## config.mk

```make
export PLATFORM = asap7
export DESIGN_NAME = result_display_7seg
export DESIGN_NICKNAME = d
export VERILOG_FILES = /design/src/rtl/result_display_7seg.sv
export SDC_FILE = /design/constraint.sdc
export NUM_CORES = 1
export LEC_CHECK = 0
export BUFFER_PORTS_ARGS = -buffer_cell BUFx2_ASAP7_75t_R
export CORE_MARGIN = 1
export CORE_UTILIZATION = 60
export CORNER = TC
export DETAILED_ROUTE_END_ITERATION = 7
export PLACE_DENSITY = 0.8
export SYNTH_ARGS = -nofsm -noshare
export SYNTH_HDL_FRONTEND = slang
export SYNTH_SLANG_ARGS = --single-unit
```

## constraint.sdc

```tcl
# times in ps, capacitances in fF
create_clock -name clk -period 670 [get_ports clk]
set_input_delay 134 -clock clk [delete_from_list [all_inputs] [get_ports clk]]
set_output_delay 134 -clock clk [all_outputs]
set_load 2 [all_outputs]
```

## src/rtl/result_display_7seg.sv

```systemverilog
`default_nettype none
// ============================================================================
//  Module      : result_display_7seg
//  Description : Converts a 16-bit unsigned result to decimal with a
//                sequential double-dabble converter (one shift per clock) and
//                scans it onto a 4-digit multiplexed common-anode 7-segment
//                display with leading-zero blanking and overflow dashes.
//  Revision    : 1.0  initial release
// ============================================================================
module result_display_7seg #(
    parameter int REFRESH_DIV = 100000
) (
    input  logic        clk,
    input  logic        rst,
    input  logic [15:0] value,
    input  logic        load,
    output logic        busy,
    output logic        ovf,
    output logic [3:0]  an,
    output logic [6:0]  seg,
    output logic        dp
);

    localparam int                c_cnt_w   = $clog2(REFRESH_DIV);
    localparam logic [c_cnt_w-1:0] c_cnt_max = c_cnt_w'(REFRESH_DIV - 1);
    localparam logic [6:0]        c_seg_blank = 7'b1111111;
    localparam logic [6:0]        c_seg_dash  = 7'b0111111;

    typedef enum logic [1:0] {
        ST_IDLE = 2'd0,
        ST_CONV = 2'd1,
        ST_DONE = 2'd2
    } state_t;

    state_t              r_state;
    state_t              w_state_nxt;
    logic                w_start;
    logic                w_shift;
    logic                w_commit;
    logic                w_busy;
    logic [15:0]         w_start_val;

    logic [15:0]         r_bin;
    logic [19:0]         r_bcd;
    logic [18:0]         w_bcd_adj;
    logic [3:0]          r_iter;
    logic [15:0]         r_src;
    logic [15:0]         r_pend_val;
    logic                r_pend;

    logic [15:0]         r_disp;
    logic                r_ovf;

    logic [c_cnt_w-1:0]  r_cnt;
    logic [1:0]          r_idx;
    logic [1:0]          w_idx_nxt;
    logic [3:0]          w_dig;
    logic                w_blank;
    logic [6:0]          w_seg_nxt;
    logic [3:0]          r_an;
    logic [6:0]          r_seg;

    function automatic logic [6:0] f_seg(input logic [3:0] d);
        logic [6:0] s;
        case (d)
            4'd0:    s = 7'b1000000;
            4'd1:    s = 7'b1111001;
            4'd2:    s = 7'b0100100;
            4'd3:    s = 7'b0110000;
            4'd4:    s = 7'b0011001;
            4'd5:    s = 7'b0010010;
            4'd6:    s = 7'b0000010;
            4'd7:    s = 7'b1111000;
            4'd8:    s = 7'b0000000;
            4'd9:    s = 7'b0010000;
            default: s = 7'b1111111;
        endcase
        return s;
    endfunction

    // Converter state register
    always_ff @(posedge clk or posedge rst) begin
        if (rst) r_state <= ST_IDLE;
        else     r_state <= w_state_nxt;
    end

    // Converter next-state and control strobes
    always_comb begin
        w_state_nxt = r_state;
        w_start     = 1'b0;
        w_shift     = 1'b0;
        w_commit    = 1'b0;
        w_busy      = 1'b1;
        case (r_state)
            ST_IDLE: begin
                w_busy = 1'b0;
                if (load) begin
                    w_start     = 1'b1;
                    w_state_nxt = ST_CONV;
                end
            end
            ST_CONV: begin
                w_shift = 1'b1;
                if (r_iter == 4'd15) w_state_nxt = ST_DONE;
            end
            ST_DONE: begin
                w_commit = 1'b1;
                // A strobe in this very cycle is newer than any pending value
                if (load || r_pend) begin
                    w_start     = 1'b1;
                    w_state_nxt = ST_CONV;
                end else begin
                    w_state_nxt = ST_IDLE;
                end
            end
            default: begin
                w_busy      = 1'b0;
                w_state_nxt = ST_IDLE;
            end
        endcase
    end

    assign busy        = w_busy;
    assign w_start_val = load ? value : r_pend_val;

    // Add-3 correction; the fifth nibble never reaches 5 before a shift for a
    // 16-bit input, so only the four low nibbles need correcting.
    always_comb begin
        w_bcd_adj = {r_bcd[18:16], 16'd0};
        for (int k = 0; k < 4; k++) begin
            w_bcd_adj[k*4 +: 4] = (r_bcd[k*4 +: 4] >= 4'd5) ? (r_bcd[k*4 +: 4] + 4'd3)
                                                             : r_bcd[k*4 +: 4];
        end
    end

    // Double-dabble datapath and result commit
    always_ff @(posedge clk or posedge rst) begin
        if (rst) begin
            r_bin  <= '0;
            r_bcd  <= '0;
            r_iter <= '0;
            r_src  <= '0;
            r_disp <= '0;
            r_ovf  <= 1'b0;
        end else begin
            if (w_commit) begin
                r_disp <= r_bcd[15:0];
                r_ovf  <= (r_bcd[19:16] != 4'd0) || (r_src > 16'd9999);
            end
            if (w_start) begin
                r_bin  <= w_start_val;
                r_src  <= w_start_val;
                r_bcd  <= '0;
                r_iter <= '0;
            end else if (w_shift) begin
                r_bcd  <= {w_bcd_adj, r_bin[15]};
                r_bin  <= {r_bin[14:0], 1'b0};
                r_iter <= r_iter + 4'd1;
            end
        end
    end

    // Pending request captured while a conversion is running; last one wins
    always_ff @(posedge clk or posedge rst) begin
        if (rst) begin
            r_pend     <= 1'b0;
            r_pend_val <= '0;
        end else if (r_state == ST_DONE) begin
            r_pend <= 1'b0;
        end else if (load && (r_state == ST_CONV)) begin
            r_pend     <= 1'b1;
            r_pend_val <= value;
        end
    end

    // Refresh counter and digit index
    assign w_idx_nxt = (r_cnt == c_cnt_max) ? (r_idx + 2'd1) : r_idx;

    always_ff @(posedge clk or posedge rst) begin
        if (rst) begin
            r_cnt <= '0;
            r_idx <= '0;
        end else begin
            r_cnt <= (r_cnt == c_cnt_max) ? '0 : (r_cnt + c_cnt_w'(1));
            r_idx <= w_idx_nxt;
        end
    end

    // Segment pattern for the digit that will be active after this edge
    always_comb begin
        w_dig   = r_disp[w_idx_nxt*4 +: 4];
        w_blank = 1'b0;
        case (w_idx_nxt)
            2'd1:    w_blank = (r_disp[15:4]  == 12'd0);
            2'd2:    w_blank = (r_disp[15:8]  == 8'd0);
            2'd3:    w_blank = (r_disp[15:12] == 4'd0);
            default: w_blank = 1'b0;
        endcase
        if (r_ovf)        w_seg_nxt = c_seg_dash;
        else if (w_blank) w_seg_nxt = c_seg_blank;
        else              w_seg_nxt = f_seg(w_dig);
    end

    // Anode and segment outputs registered together to avoid ghosting
    always_ff @(posedge clk or posedge rst) begin
        if (rst) begin
            r_an  <= 4'b1111;
            r_seg <= c_seg_blank;
        end else begin
            r_an  <= ~(4'b0001 << w_idx_nxt);
            r_seg <= w_seg_nxt;
        end
    end

    assign an  = r_an;
    assign seg = r_seg;
    assign ovf = r_ovf;
    assign dp  = 1'b1;

endmodule
`default_nettype wire
```

==> reports/metrics.cfg, run 1 <==
[run_status]
status=complete, no violations

[cts]
ctsHoldBuffers=0
cts_max_level=4
cts_resized=0
cts_tree=built
cts_buffers=17
clock_latency_ps=84
root_buffer=BUFx4
max-clock-path-buffers=2
clk_pin_slew_ps=13
cts_setup_buffers=0
cts_sinks=118

[placed_design]
dp_hpwl_mm=1.070
portBuffers=31
gp_congestion=0.5608
dp_slack_ps=181.2

[worst_setup_path]
endpoint_kind=output port
crit_fanout=22
cp-start-kind=flop
cp.required_ps=536
crit_arrival_ps=387
path_class=flop to output port

[routing]
wl_per_cell_um=1.871
vias=5857
drtAntennaViolNets=0
via_per_inst=7.195
first_pass_iters=4
drt-initial-drc-count=144
routed_wl_mm=1.523
drc=0

[sta]
fin_ws_ps=149.1
skew_ps=5.189
finalSetupViolCount=0
hold_viol_final=0
relSlewSlack_pct=17.47
tightestPinTransition_ps=264.1
whs_ps=55.90
grt_setup_unrepaired=false
period_needed_ps=520.9
finalCritPeriodShare_pct=77.75
fin_setup_tns_ps=0
fmaxAchievable_mhz=1920
timing.final.max_slew_violations=0

[power]
total_power_w=0.0009178
seqPwrFrac_pct=39.6
p_leak_nw=68.04
clockPowerShare_pct=27.0
power.switching_w=0.0003138
power-per-cell-area_nw_per_um2=9011
p_int_w=0.0006040
p_sw_share_pct=34.19
irDropWorstVdd_mv=2.506
pwr-share-comb_pct=33.4

[floorplanning]
start_util_pct=61.87
design.die.area_um2=200.8
fp.coreArea_um2=143.7
ios=33
die_y_um=14.17
die_x_um=14.17
rows=44

[grt]
track_usage_pct=9.842
grt_max_degree=83
grt_pass1_vias=5242
grt_pass1_wl_mm=2.514
overflow=0

[finish]
diodes=0
final_nets=732
layout-drive-gt1-share_pct=23.00
areaGrowthSynthToFinish_pct=14.56
post-route-util_pct=70.88

[synthesis]
synth_area_um2=88.91
ys_seq_area_share_pct=50.31
synth_ff_type=DFFASRHQNx1
syn_inst=581
async_flop_share_pct=100.0
synth_cell_types=33
yosys_warnings=1
synth-seq-cells=118
syn-mean-instance-area_um2=0.1530

[flow_run]
drv_cap=0

[min_path]
hold_class=flop to flop

## power groups by stage
stage | Combinational (W) | Clock, W | Sequential (W)
finish | 0.000306 | 0.000248 | 0.000364
global route | 0.000322 | 0.000257 | 0.000369
CTS | 0.000306 | 0.000249 | 0.000363
detailed placement | 0.000306 | 0 | 0.000366
global placement | 0.000299 | 0 | 0.000364
floorplan | 0.000297 | 0 | 0.000343
## area by class of cell
class	count	area [um^2]
flip-flops and latches	118	44.73
multi-input cells	380	39.31
clock inverters	3	0.2479
tie cells	119	5.205
inverters	43	1.910
repair buffers	34	2.522
fillers	696	41.84
well taps	88	2.566
clock buffers	29	5.365
## metal layers
layer	GRT usage (%)	vias up	routed length (um)
M1	-	2157	-
M5	2.690	0	35
M7	0	-	0
M2	24.76	3276	581
M3	17.71	376	728
M6	0	0	0
M4	3.706	48	178
## worst max-delay path: stages (launching register included)
cell and delay [ps]:
DFFASRHQNx1 76, INVx1 58, NAND2x1 91, NAND2x1 44
BUFx2 30
## cells by family (layout without fill, tap and decap cells)
group | after synthesis | after routing | share of synthesized area, %
buf+inv | 82 | 109 | 5.428
simple gates | 186 | 186 | 18.97
fa+ha+maj | 1 | 1 | 0.1476
flops | 118 | 118 | 50.31
compound gates | 178 | 178 | 22.37
xor+xnor | 15 | 15 | 2.722
other cells | 1 | 119 | 0.04920
## synth_stat cells, types with 7 or more instances
library cell / count / share of area, %
INVx1: 43 / 2.1
OR4x1: 9 / 1.0
AND4x1: 8 / 0.92
DFFASRHQNx1: 118 / 50
NOR2x1: 31 / 3.1
AND5x1: 7 / 0.92
OR3x1: 34 / 3.3
AO21x1: 41 / 4.0
XNOR2x2: 9 / 1.6
OA21x2: 44 / 5.1
AND3x1: 23 / 2.3
BUFx2: 36 / 3.0
OA211x2: 10 / 1.3
NAND2x1: 50 / 4.9
AOI21x1: 16 / 2.1
OR2x2: 11 / 1.1
OAI21x1: 44 / 5.8
AND2x2: 9 / 0.89
## path summary, 6_finish.rpt
| check | start | endpoint | slack [ps] | depth (start not counted) |
|---|---|---|---|---|
| min | r_src[13] | r_src[13] | 56 | 1 |
| max reg2reg | r_cnt[0] | seg[6] | 222 | 8 |
| min in group asynchronous | rst | r_pend_val[4] | 73 | 2 |
| max | r_state[1] | busy | 149 | 4 |
| min reg2reg | r_src[13] | r_src[13] | 56 | 1 |
| max in group asynchronous | rst | r_cnt[7] | 413 | 3 |
## metrics by stage
step / cells / area (um^2)
after detailed placement: 782 / 96.24
final: 814 / 101.9
after floorplan: 699 / 94.07
after CTS: 814 / 101.9
after global placement: 782 / 96.24
after global routing: 814 / 101.9
## layout by cell type (no fill, tap or decap)
| cell | n |
|---|---|
| DFFASRHQNx1 | 118 |
| AND3x1 | 23 |
| BUFx3 | 3 |
| XNOR2x2 | 9 |
| TIEHIx1 | 119 |
| XOR2x2 | 5 |
| INVx3 | 2 |
| BUFx10 | 23 |
| AOI21x1 | 16 |
| NAND2x1 | 50 |
| INVx1 | 42 |
| AO221x2 | 1 |
| OA211x2 | 10 |
| OR2x2 | 11 |
| AO211x2 | 4 |
| OA22x2 | 4 |
| MAJx2 | 1 |
| INVx4 | 2 |
| OAI21x1 | 44 |
| BUFx2 | 34 |
| OR3x1 | 34 |
| AO21x1 | 41 |
| OA31x2 | 1 |
| NAND2x2 | 1 |
| NOR2x1 | 31 |
| AND5x1 | 7 |
| BUFx4 | 1 |
| OR5x1 | 3 |
| AO221x1 | 3 |
| OR4x1 | 9 |
| XNOR2x1 | 1 |
| AND2x2 | 9 |
| OA21x2 | 44 |
| BUFx8 | 2 |
| OAI22x1 | 5 |
| AO32x1 | 5 |
| AND4x1 | 8 |
## flip-flops by register name (all words and copies together), names as in the netlist
signal	count
r_src	12
r_bin	16
ovf	1
r_state	2
r_pend	1
an	4
r_idx	2
r_disp	16
seg	7
r_bcd	20
r_iter	4
r_pend_val	16
r_cnt	17
No activity file was read; power rests on OpenSTA's default activity.
==> run 2: changes to the inputs <==
- clock period: 670 -> 510 ps (I/O delays scaled with it)
==> reports/metrics.cfg, run 2 (synthesized netlist as in run 1, its figures left out) <==
[placed_design]
dp_hpwl_mm=1.060
gp_congestion=0.5666
portBuffers=31

[worst_setup_path]
crit_path_max_incr_delay_ps=80
crit_arrival_ps=514
reg2reg_from=r_cnt[0]
timing.rr.end=seg[6]
cp-start-kind=flop
endpoint_kind=flop
cp.required_ps=572
path_class=flop to flop
cp_cell_sequence=OR5x1 -> OR4x1 -> OR3x1 -> OA22x2 -> OA211x2 -> NAND2x2 -> XNOR2x1 -> OA21x2
worstRegToRegCells=8
cp_slowest_cell=DFFASRHQNx1
crit_fanout=11
rrSetupSlack_ps=58

[finish]
layout-drive-gt1-share_pct=23.11
layout_common_cells=119 x TIEHIx1, 118 x DFFASRHQNx1, 50 x NAND2x1, 44 x OA21x2, 44 x OAI21x1
areaGrowthSynthToFinish_pct=14.41
diodes=0
fill_cells=700
regMostFlops=r_bcd
top_regs=r_bcd x20, r_cnt x17
regArea_um2=44.73
post-route-util_pct=70.79
layout_commonest_cell=TIEHIx1
largest_reg_flops=20
multi_input_area_um2=39.31
final_nets=736

[sta]
hold_viol_final=0
relSlewSlack_pct=42.17
fmaxAchievable_mhz=2214
timing.final.max_slew_violations=0
finalCritPeriodShare_pct=88.56
fin_setup_tns_ps=0
grt_setup_unrepaired=false
finalSetupViolCount=0
tightestPinTransition_ps=185.0
period_needed_ps=451.7
whs_ps=44.70
skew_ps=4.685

[cts]
cts_resized=0
cts_sinks=118
cts_setup_buffers=0
ctsHoldBuffers=0
clock_latency_ps=83
cts_max_level=4
max-clock-path-buffers=2
cts_tree=built
root_buffer=BUFx4
clk_pin_slew_ps=13
cts_buffers=17

[power]
irDropWorstVdd_mv=4.212
p_leak_nw=67.92
power-per-cell-area_nw_per_um2=11610

[routing]
drt-initial-drc-count=144
via_per_inst=7.162
vias=5837
drtAntennaViolNets=0
first_pass_iters=4
routed_wl_mm=1.523
wl_per_cell_um=1.869
drc=0

[grt]
grt_max_degree=68
overflow=0
track_usage_pct=9.807
grt_pass1_vias=5348
grt_pass1_wl_mm=2.529

[floorplanning]
rows=44
die_y_um=14.17
die_x_um=14.17
design.die.area_um2=200.8
ios=33
start_util_pct=61.87
fp.coreArea_um2=143.7

[min_path]
hold_class=input pin to flop
whs_path_depth=2
hp-start=value[2]
min_to=r_pend_val[2]

[run_status]
status=complete, no violations

[flow_run]
drv_cap=0

## run 2: worst max-delay path by stage
stage	to	startpoint	slack (ps)
2_1_floorplan	seg[6]	r_cnt[0]	101
3_3_place_gp	seg[3]	r_cnt[0]	77
3_5_place_dp	seg[6]	r_cnt[0]	67
4_1_cts	seg[6]	r_cnt[0]	62
5_1_grt	seg[6]	r_cnt[0]	52
6_report	seg[6]	r_cnt[0]	58
## run 2: routing by layer
metal	global-route usage, %	wire (um)
M5	2.816	33
M6	0	0
M4	2.860	150
M2	23.58	576
M7	0	0
M3	19.06	762
## run 2: area by class of cell
| type | count | share of cell area [%] |
|---|---|---|
| Multi-Input combinational cell | 380 | 38.64 |
| Clock buffer | 28 | 4.916 |
| Clock inverter | 1 | 0.07166 |
| Timing Repair Buffer | 38 | 2.881 |
| Inverter | 43 | 1.878 |
| Tap cell | 88 | 2.523 |
| Sequential cell | 118 | 43.97 |
| Tie cell | 119 | 5.117 |
## run 2: report_power, final
group          leakage [nW]  switching (W)  total [W]  internal, W
clock network          7.32       0.000103   0.000300     0.000197
logic                  40.9       0.000204   0.000409     0.000205
registers              19.7      0.0000984   0.000473     0.000374
## run 2: critical path, delay by kind of cell, from the launching register on
kind	cells	cell delay [ps]
compound gates	3	101
xor+xnor	1	27
flops	1	80
simple gates	4	220
## run 2: per-stage QoR
stage | power [W] | area [um^2] | instances | worst slack [ps]
after floorplan | 0.0008406 | 94.08 | 699 | 100.8
after detailed placement | 0.0008830 | 96.65 | 786 | 66.85
final | 0.001182 | 101.7 | 815 | 58.34
after global placement | 0.0008737 | 96.65 | 786 | 76.93
after CTS | 0.001182 | 101.7 | 815 | 62.35
after global routing | 0.001221 | 101.7 | 815 | 51.54
==> run 3: changes to the inputs <==
- BUFFER_PORTS_ARGS: -buffer_cell BUFx2_ASAP7_75t_R -> unset
- CORE_UTILIZATION: 60 -> 55
- CTS_BUF_LIST: unset -> BUFx16f_ASAP7_75t_R
- DONT_BUFFER_PORTS: unset -> 1
- PLACE_DENSITY: 0.8 -> 0.73
==> reports/metrics.cfg, run 3 (synthesized netlist as in run 1, its figures left out) <==
[finish]
regArea_um2=44.73
multi_input_area_um2=39.31
layout_commonest_cell=TIEHIx1
layout_common_cells=119 x TIEHIx1, 118 x DFFASRHQNx1, 50 x NAND2x1, 45 x INVx1
regMostFlops=r_bcd
largest_reg_flops=20
top_regs=r_bcd x20, r_cnt x17
fill_cells=780
diodes=0
final_nets=704
finalNonFillerCells=789
layout-drive-gt1-share_pct=19.37
post-route-util_pct=64.20
areaGrowthSynthToFinish_pct=13.33

[sta]
hold_viol_final=0
tightestPinTransition_ps=225.5
fin_setup_tns_ps=0
period_needed_ps=449.9
fmaxAchievable_mhz=2223
relSlewSlack_pct=29.54
finalCritPeriodShare_pct=88.22
timing.final.max_slew_violations=0
finalSetupViolCount=0
whs_ps=41.83
skew_ps=15.05
grt_setup_unrepaired=false

[power]
total_power_w=0.001229
irDropWorstVdd_mv=3.837
p_leak_nw=67.57
power-per-cell-area_nw_per_um2=12200

[cts]
cts_sinks=118
cts_tree=built
cts_resized=0
ctsHoldBuffers=0
clock_latency_ps=67
cts_max_level=4
max-clock-path-buffers=2
root_buffer=BUFx16f
cts_buffers=17
clk_pin_slew_ps=11
cts_setup_buffers=0

[placed_design]
portBuffers=0
dp.cells=758
gp_congestion=0.5544
dp_hpwl_mm=1.036

[grt]
grt_pass1_wl_mm=2.456
track_usage_pct=8.804
overflow=0
grt_pass1_vias=5099
grt_max_degree=82

[routing]
drtAntennaViolNets=0
first_pass_iters=4
vias=5623
via_per_inst=7.127
drc=0
drt-initial-drc-count=187
wl_per_cell_um=1.881
routed_wl_mm=1.484

[worst_setup_path]
crit_path_max_incr_delay_ps=79
crit_arrival_ps=487
cp_slowest_cell=DFFASRHQNx1
path_class=flop to flop
crit_fanout=11
cp_cell_sequence=OR5x1 -> OR4x1 -> OR3x1 -> OA22x2 -> OA211x2 -> NAND2x2 -> XNOR2x1 -> OA21x2
endpoint_kind=flop
cp.required_ps=547
cp-start-kind=flop

[floorplanning]
die_x_um=14.71
start_util_pct=56.65
fp.coreArea_um2=156.9
rows=46
design.die.area_um2=216.5
ios=33
die_y_um=14.71

[run_status]
status=complete, no violations

[flow_run]
drv_cap=0

[min_path]
hold_class=input pin to flop

[run 3: cell types whose count changed in the layout (fill, tap and decap cells not counted), sizes merged]
cell | previous run | this run
INV | 44 | 57
BUF | 66 | 23
[run 3: final cells by class]
class / instances / share of cell area [%]
flip-flops and latches: 118 / 44.39
multi-input cells: 380 / 39.01
clock buffers: 17 / 5.412
tie cells: 119 / 5.166
well taps: 92 / 2.662
inverters: 43 / 1.896
clock inverters: 14 / 0.8827
repair buffers: 6 / 0.5788
[run 3: path summary, 6_finish.rpt]
path,startpoint,endpoint,slack (ps),cells past startpoint
worst min-delay path,value[8],r_pend_val[8],42,1
worst min register to register,r_bin[10],r_bin[10],55,1
max in group asynchronous,rst,r_bcd[6],336,2
min in group asynchronous,rst,r_pend_val[1],42,1
worst max register to register,r_cnt[0],seg[6],60,8
worst max-delay path,r_cnt[0],seg[6],60,8
[run 3: where the power goes]
part	total, W	leakage [nW]	switching (W)	internal [W]
Combinational	0.000392	38.3	0.000196	0.000196
Sequential	0.000473	19.7	0.0000981	0.000375
Clock	0.000364	9.54	0.000129	0.000235
[run 3: worst max-delay path: cells and delay by family, from the launching register on]
kind                      cells  cell delay [ps]
DFF                           1               79
AOI/OAI and AO/OA             3              103
xor gates and xnor gates      1               27
and+or+nand+nor               4              218
[run 3: stage by stage]
| stage | cell area (um^2) | setup slack [ps] |
|---|---|---|
| final | 100.8 | 60.09 |
| after global routing | 100.8 | 47.27 |
| after CTS | 100.8 | 60.46 |
| after detailed placement | 94.42 | 67.08 |
| after global placement | 94.42 | 76.97 |
| after floorplan | 94.08 | 100.8 |
[run 3: per-layer routing]
metal	up-vias	share of wire (%)	routed length [um]	GRT usage, %
M1	2100	-	-	-
M2	3244	38	559	19.68
M3	250	53	782	18.24
M4	29	7.8	116	3.150
M5	0	1.8	26	2.046
M6	0	0	0	0
M7	-	0	0	0
